[src/rtl/time_param_timer.sv]
// Programmable time-parameter bank with an integrated countdown timer.
// The alarm FSM starts/aborts intervals here and gets a one-cycle expiry pulse.
module time_param_timer #(
    parameter int                              NUM_PARAMS = 4,
    parameter int                              VALUE_W    = 4,
    parameter int                              SEL_W      = 2,
    parameter logic [NUM_PARAMS*VALUE_W-1:0]   DEFAULTS   = 16'hAF86,
    parameter int                              TICK_DIV   = 4
) (
    input  logic               clock,
    input  logic               reset,
    input  logic [SEL_W-1:0]   time_param_sel,
    input  logic [VALUE_W-1:0] time_value,
    input  logic               reprogram,
    output logic               prog_ack,
    output logic               prog_err,
    input  logic [SEL_W-1:0]   interval,
    output logic [VALUE_W-1:0] value,
    input  logic               start_timer,
    input  logic               abort_timer,
    output logic               busy,
    output logic               expired,
    output logic [VALUE_W-1:0] remaining
);

    localparam int NUM_SLOTS = 1 << SEL_W;
    localparam int PRESC_W   = $clog2(TICK_DIV);
    localparam logic [PRESC_W-1:0] PRESC_LAST = PRESC_W'(TICK_DIV - 1);

    typedef enum logic [1:0] {IDLE, COUNT, EXPIRE} state_t;

    logic [VALUE_W-1:0] bank_reg [NUM_PARAMS];
    logic [VALUE_W-1:0] slot_value [NUM_SLOTS];
    logic [NUM_SLOTS-1:0] slot_valid;
    logic write_ok;
    logic prog_ack_reg, prog_err_reg;

    state_t state_reg, state_next;
    logic [VALUE_W-1:0] cnt_reg, cnt_next;
    logic [PRESC_W-1:0] presc_reg, presc_next;

    // Every select code maps to a slot; codes past NUM_PARAMS read 0 and reject writes.
    generate
        for (genvar gi = 0; gi < NUM_SLOTS; gi++) begin : g_slot
            if (gi < NUM_PARAMS) begin : g_param
                assign slot_value[gi] = bank_reg[gi];
                assign slot_valid[gi] = 1'b1;
            end else begin : g_pad
                assign slot_value[gi] = '0;
                assign slot_valid[gi] = 1'b0;
            end
        end
    endgenerate

    assign write_ok = reprogram && slot_valid[time_param_sel] && (time_value != '0);
    assign value    = slot_value[interval];

    always_ff @(posedge clock or negedge reset) begin
        if (!reset) begin
            for (int i = 0; i < NUM_PARAMS; i++) begin
                bank_reg[i] <= DEFAULTS[i*VALUE_W +: VALUE_W];
            end
            prog_ack_reg <= 1'b0;
            prog_err_reg <= 1'b0;
        end else begin
            for (int i = 0; i < NUM_PARAMS; i++) begin
                if (write_ok && time_param_sel == SEL_W'(i)) begin
                    bank_reg[i] <= time_value;
                end
            end
            prog_ack_reg <= write_ok;
            prog_err_reg <= reprogram && !write_ok;
        end
    end

    always_ff @(posedge clock or negedge reset) begin
        if (!reset) begin
            state_reg <= IDLE;
            cnt_reg   <= '0;
            presc_reg <= '0;
        end else begin
            state_reg <= state_next;
            cnt_reg   <= cnt_next;
            presc_reg <= presc_next;
        end
    end

    // Abort beats start; start reloads from the bank as it stood before this edge's write.
    always_comb begin
        state_next = state_reg;
        cnt_next   = cnt_reg;
        presc_next = presc_reg;
        if (abort_timer) begin
            state_next = IDLE;
            cnt_next   = '0;
            presc_next = '0;
        end else if (start_timer) begin
            cnt_next   = value;
            presc_next = '0;
            state_next = (value == '0) ? EXPIRE : COUNT;
        end else begin
            case (state_reg)
                COUNT: begin
                    if (presc_reg == PRESC_LAST) begin
                        presc_next = '0;
                        if (cnt_reg <= VALUE_W'(1)) begin
                            cnt_next   = '0;
                            state_next = EXPIRE;
                        end else begin
                            cnt_next = cnt_reg - 1'b1;
                        end
                    end else begin
                        presc_next = presc_reg + 1'b1;
                    end
                end
                EXPIRE:  state_next = IDLE;
                default: state_next = IDLE;
            endcase
        end
    end

    assign busy      = (state_reg == COUNT);
    assign expired   = (state_reg == EXPIRE);
    assign remaining = cnt_reg;
    assign prog_ack  = prog_ack_reg;
    assign prog_err  = prog_err_reg;

endmodule
[config.mk]
export PLATFORM = asap7
export DESIGN_NAME = time_param_timer
export DESIGN_NICKNAME = d
export VERILOG_FILES = /design/src/rtl/time_param_timer.sv
export SDC_FILE = /design/constraint.sdc
export NUM_CORES = 1
export LEC_CHECK = 0
export BUFFER_PORTS_ARGS = -buffer_cell BUFx2_ASAP7_75t_R
export CORE_MARGIN = 1
export CORE_UTILIZATION = 51
export CORNER = TC
export CTS_CLUSTER_SIZE = 25
export DETAILED_ROUTE_END_ITERATION = 10
export GPL_TIMING_DRIVEN = 0
export PLACE_DENSITY = 0.73
export SYNTH_ARGS = -nofsm -noshare
export SYNTH_HDL_FRONTEND = slang
export SYNTH_SLANG_ARGS = --single-unit
export TNS_END_PERCENT = 1
[constraint.sdc]
# times in ps, capacitances in fF
create_clock -name clock -period 190 [get_ports clock]
set_input_delay 28.5 -clock clock [delete_from_list [all_inputs] [get_ports clock]]
set_output_delay 28.5 -clock clock [all_outputs]
set_load 10 [all_outputs]
==> results.py, run 1 <==
metrics = {
    "status": {
        "status": "finished, violations left",
        "violations": "negative setup slack",
    },
    "timing": {
        "grt_setup_unrepaired": "yes",
        "max_freq_mhz": 4020,
        "fin_crit_sh_pct": 131,
        "worst_pin_slew_ps": 134,
        "setup_slack_ps": -58.6,
        "holdWs_ps": 6.47,
        "skew_ps": 4.61,
        "fin_crit_ps": 249,
        "slew_viol_final": 0,
        "hold_viol": 0,
        "relSlewSlack_pct": 58.1,
        "finalSetupViolCount": 16,
    },
    "finish": {
        "nets": 231,
        "seq_area_sq_um": 9.86,
        "largest_reg_flops": 16,
        "multiInputGateArea_sq_um": 8.86,
        "diodes": 0,
        "n_fill_cell": 216,
        "drive_gt1_share_pct": 33.8,
        "fin_cells": 262,
        "post-route-util_pct": 69.0,
        "design_area_sq_um": 27.1,
        "area_growth_pct": 30.8,
    },
    "synth": {
        "synth_cells": 149,
        "synth_area_sq_um": 20.7,
        "seq_area_frac_synth_pct": 47.6,
        "synth.top_cell.area_share_pct": 47.6,
        "postSynthAreaPerCell_sq_um": 0.139,
        "synth.area.top_cells": "DFFASRHQNx1 48%, AO21x1 9.3%, NOR2x1 9.3%",
        "synth_seq_cells": 26,
        "yosysTopAreaCell": "DFFASRHQNx1",
        "synthFlopType": "DFFASRHQNx1",
        "yosys_warnings": 1,
        "async_flop_share_pct": 100,
        "yosysMostFrequentCell": "DFFASRHQNx1",
        "ys_types": 22,
        "synthTopCellsByCount": "26 x DFFASRHQNx1, 24 x INVx1, 22 x AO21x1, 22 x NOR2x1, 8 x AND3x1",
    },
    "route": {
        "ant_nets": 0,
        "first_pass_iters": 2,
        "avgViaCountPerCell": 5.70,
        "finalWirelength_um": 376,
        "first_iter_violations": 25,
        "drt-wirelength-per-cell_um": 1.44,
        "drc": 0,
        "via_count": 1494,
    },
    "place": {
        "gp_congestion": 0.537,
        "dp_cells": 242,
        "postPlaceCellArea_sq_um": 24.8,
        "dp_hpwl_um": 277,
        "placement.io_buffers": 22,
    },
    "critical_path": {
        "path_max_fanout": 3,
        "start_kind": "flip-flop",
        "rr_startpoint": "bank_reg[6]$_DFFE_PN1P_",
        "cp.arrival_ps": 220,
        "critPathKind": "reg -> out",
        "crit_required_ps": 162,
        "r2r_cells": 6,
        "end_kind": "primary output",
        "timing.rr.end": "state_reg[1]$_DFFE_PN0P_",
        "r2r_setup_slack_ps": -48,
    },
    "global_route": {
        "grt_pass1_vias": 1425,
        "grtUsageTotal_pct": 7.17,
        "grt_max_degree": 27,
        "grt_pass1_wl_um": 638,
        "globalRouteOverflowTotal": 0,
    },
    "clock_tree": {
        "numCtsBuffers": 3,
        "cts_tree": "done",
        "cts.sinks": 26,
        "clockRootBuffer": "BUFx2",
        "path_clk_slew_ps": 41,
        "clock_latency_ps": 49,
        "clock_path_buffers": 2,
        "htreeDepth": 1,
    },
    "power_and_ir_drop": {
        "max-vdd-ir-drop_uv": 5410,
        "p_leak_nw": 18.5,
        "powerDensity_nw_per_um2": 15500,
    },
    "job": {
        "cap_violations": 0,
    },
    "floorplanning": {
        "die-area_sq_um": 70.1,
        "die_w_um": 8.37,
        "die_y_um": 8.37,
        "start_util_pct": 52.8,
        "core.rowCount": 23,
        "io_pins": 25,
        "core-area_sq_um": 39.2,
    },
    "worst_hold_path": {
        "min_path_type": "in -> async",
    },
}
report_power, final:
part / internal [mW] / total (mW) / switching, mW
clock: 0.0166 / 0.0612 / 0.0446
combinational: 0.0887 / 0.185 / 0.0968
sequential: 0.153 / 0.173 / 0.0200
total: 0.258 / 0.420 / 0.161
critical path: stages (launching register included):
cell and delay [ps]:
DFFASRHQNx1 70, NAND2x1 10, OA211x2 35, AO21x2 30, BUFx6f 24
area by class of cell:
cell class              instances  area share, %
multi-input cells              91           32.7
repair buffers                 39           13.6
well taps                      46           4.95
flip-flops and latches         26           36.4
clock buffers                   3          0.807
tie cells                      26           4.20
plain buffers                   7           3.28
inverters                      24           4.09
layer usage:
layer / GRT usage [%] / vias to the layer above / wire length [um]
M7: 0 / - / 0
M2: 14.2 / 811 / 128
M4: 2.30 / 10 / 34
M5: 1.84 / 0 / 9
M6: 0 / 0 / 0
M1: - / 593 / -
M3: 16.4 / 80 / 205
per-stage QoR:
stage / setup WS (ps) / TNS, ps / power, mW
floorplan: -49.9 / -194 / 0.303
global placement: -39.7 / -684 / 0.330
detailed placement: -40.9 / -737 / 0.333
CTS: -59.1 / -529 / 0.420
global route: -65.5 / -618 / 0.434
finish: -58.6 / -528 / 0.420
timing repair:
item	in CTS	in global routing
hold buffers	10	0
pin swaps	2	5
hold endpoints to repair	34	0
endpoints found under the setup margin	19	17
cloned	0	0
setup buffers	7	0
gates resized for setup	32	1
worst max-delay path by stage:
stage / start / endpoint / slack, ps / cells after the start
finish: bank_reg[7]$_DFFE_PN1P_ / value[3] / -59 / 4
CTS: bank_reg[6]$_DFFE_PN1P_ / value[2] / -59 / 4
detailed placement: time_value[1] / bank_reg[9]$_DFFE_PN0P_ / -41 / 7
floorplan: bank_reg[1]$_DFFE_PN1P_ / state_reg[1]$_DFFE_PN0P_ / -50 / 5
global placement: time_value[1] / bank_reg[9]$_DFFE_PN0P_ / -40 / 7
global route: bank_reg[7]$_DFFE_PN1P_ / value[3] / -65 / 4
cells by family (layout without fill, tap and decap cells):
kind of cell           Yosys count  count (layout)  synth area share (%)
AO/OA/AOI/OAI                   43              43                  21.0
XOR/XNOR                         2               2                  1.55
buffers and inverters           31              73                  9.37
flip-flops                      26              26                  47.6
other                            1              26                 0.211
AND/OR/NAND/NOR                 46              46                  20.3
cell usage in the layout, fill, tap and decap left out, drive strengths merged:
| cell | n |
|---|---|
| TIEHI | 26 |
| OR3 | 2 |
| NAND2 | 6 |
| AO32 | 1 |
| XOR2 | 1 |
| DFFASRHQN | 26 |
| OR4 | 2 |
| AO22 | 3 |
| AND2 | 4 |
| AND3 | 8 |
| AOI211 | 1 |
| OA211 | 5 |
| XNOR2 | 1 |
| OA21 | 4 |
| NOR2 | 22 |
| AO21 | 27 |
| OAI21 | 2 |
| INV | 24 |
| BUF | 49 |
| NAND3 | 2 |
Power figures use the tool's default switching activity.
==> inputs of run 2 (changes only) <==
--- a/config.mk
+++ b/config.mk
@@ -5,7 +5,8 @@
 export SDC_FILE = /design/constraint.sdc
 export NUM_CORES = 1
 export LEC_CHECK = 0
-export BUFFER_PORTS_ARGS = -buffer_cell BUFx2_ASAP7_75t_R
+export ABC_CLOCK_PERIOD_IN_PS = 190
+export BUFFER_PORTS_ARGS = -buffer_cell BUFx3_ASAP7_75t_R
 export CORE_MARGIN = 1
 export CORE_UTILIZATION = 51
 export CORNER = TC
==> results.py, run 2 (synthesis results as in run 1) <==
metrics = {
    "status": {
        "status": "finished, violations left",
        "violations": "negative setup slack",
    },
    "timing": {
        "fin_crit_ps": 249,
        "worst_pin_slew_ps": 80.8,
        "hold_viol": 0,
        "timing.setup.tns_ps": -526,
        "skew_ps": 4.87,
        "slew_viol_final": 0,
        "max_freq_mhz": 4020,
        "relSlewSlack_pct": 74.8,
        "finalSetupViolCount": 16,
        "fin_crit_sh_pct": 131,
        "grt_setup_unrepaired": "yes",
        "setup_slack_ps": -58.7,
    },
    "route": {
        "first_iter_violations": 17,
        "drt-wirelength-per-cell_um": 1.46,
        "via_count": 1561,
        "finalWirelength_um": 386,
        "ant_nets": 0,
        "avgViaCountPerCell": 5.89,
        "first_pass_iters": 2,
        "m4_length_um": 33,
        "m3_length_um": 197,
        "drc": 0,
        "m2_length_um": 143,
    },
    "power_and_ir_drop": {
        "p_seq_share_pct": 41.0,
        "switchingPower_uw": 162,
        "p_int_uw": 260,
        "p_leak_nw": 19.1,
        "p_total_uw": 423,
        "powerDensity_nw_per_um2": 15400,
        "swShare_pct": 38.4,
        "clockPowerShare_pct": 14.7,
        "max-vdd-ir-drop_uv": 5170,
        "power.share.combinational_pct": 44.3,
    },
    "clock_tree": {
        "htreeDepth": 1,
        "cts.sinks": 26,
        "clockRootBuffer": "BUFx2",
        "clock_path_buffers": 2,
        "clock_latency_ps": 50,
        "numCtsBuffers": 3,
        "path_clk_slew_ps": 42,
        "cts_tree": "done",
    },
    "finish": {
        "design_area_sq_um": 27.5,
        "largest_reg_flops": 16,
        "area_growth_pct": 32.8,
        "drive_gt1_share_pct": 35.2,
        "nets": 234,
        "post-route-util_pct": 70.1,
        "final_cell_mix": "26 x DFFASRHQNx1, 26 x TIEHIx1, 22 x NOR2x1, 22 x AO21x1, 21 x BUFx2",
        "n_fill_cell": 200,
        "diodes": 0,
    },
    "place": {
        "dp_hpwl_um": 274,
        "placement.io_buffers": 22,
        "postPlaceCellArea_sq_um": 25.1,
        "place_ws_ps": -37.2,
        "gp_congestion": 0.528,
    },
    "global_route": {
        "grtUsageTotal_pct": 7.35,
        "gr-usage-m4_pct": 2.30,
        "use_m3_pct": 15.8,
        "grt_pass1_vias": 1455,
        "grt.busiest_layer": "M3",
        "grt_pass1_wl_um": 653,
        "grt_max_degree": 18,
        "globalRouteOverflowTotal": 0,
        "gr-usage-m2_pct": 15.5,
    },
    "critical_path": {
        "end_kind": "primary output",
        "r2r_setup_slack_ps": -47,
        "start_kind": "flip-flop",
        "cp-startpoint": "bank_reg[6]$_DFFE_PN1P_",
        "crit_required_ps": 162,
        "rr_startpoint": "bank_reg[1]$_DFFE_PN1P_",
        "timing.rr.end": "state_reg[1]$_DFFE_PN0P_",
        "r2r_cells": 6,
        "cp.arrival_ps": 220,
        "path_max_fanout": 2,
        "crit_end": "value[2]",
        "critPathKind": "reg -> out",
    },
    "floorplanning": {
        "core.rowCount": 23,
        "die_y_um": 8.37,
        "die_w_um": 8.37,
        "die-area_sq_um": 70.1,
        "io_pins": 25,
        "start_util_pct": 52.8,
        "core-area_sq_um": 39.2,
    },
    "worst_hold_path": {
        "min_path_type": "in -> reg",
    },
    "job": {
        "cap_violations": 0,
    },
}
[run 2: cell types whose count changed in the layout (fill, tap and decap cells not counted), sizes merged]
cell and change:
BUF +3
[run 2: worst min path at each step]
stage / startpoint / slack [ps] / cells after the start / to
4_1_cts: time_value[1] / 3 / 4 / bank_reg[9]$_DFFE_PN0P_
2_1_floorplan: reset / 2 / 0 / bank_reg[11]$_DFFE_PN1P_
3_3_place_gp: reset / 41 / 1 / presc_reg[0]$_DFFE_PN0P_
6_report: time_value[1] / 3 / 4 / bank_reg[9]$_DFFE_PN0P_
5_1_grt: reset / 2 / 3 / bank_reg[1]$_DFFE_PN1P_
3_5_place_dp: reset / 43 / 1 / presc_reg[1]$_DFFE_PN0P_
[run 2: power by group through the flow]
stage | clock (mW) | sequential (mW) | combinational, mW
final | 0.0624 | 0.173 | 0.187
after CTS | 0.0635 | 0.173 | 0.186
after global routing | 0.0675 | 0.175 | 0.194
after global placement | 0 | 0.178 | 0.158
after floorplan | 0 | 0.176 | 0.127
after detailed placement | 0 | 0.178 | 0.159
[run 2: repair_timing]
item                       4_1_cts  5_1_grt
hold endpoints to repair        44        0
setup buffers                    7        0
hold buffers                    13        0
setup endpoints to repair       17       19
pin swaps                        3        1
gates cloned                     0        0
gates resized for setup         20        3
[run 2: stage by stage]
stage / instances / hold slack, ps
floorplan: 174 / 1.83
global placement: 242 / 41.0
detailed placement: 242 / 42.7
CTS: 265 / 2.84
global route: 265 / 2.44
finish: 265 / 3.43
[run 2: critical path, stage by stage (launching register included)]
cell         delay (ps)
DFFASRHQNx1          70
NAND2x1              12
OA211x2              35
AO21x2               30
BUFx6f               24
[run 2: cell type report]
type                       count  area (sq um)  area share [%]
multi-input combinational     91          8.86            32.2
clock buffer                   3         0.219           0.795
inverter                      24          1.12            4.08
buffer                         7         0.889            3.23
sequential                    26          9.86            35.8
tie                           26          1.14            4.14
timing repair buffer          42          4.07            14.8
tap                           46          1.34            4.88
[run 2: layer usage]
metal / vias up / part of all wire [%]
M1: 599 / -
M2: 873 / 37
M3: 78 / 51
M4: 11 / 8.5
M5: 0 / 2.8
M6: 0 / 0
M7: - / 0
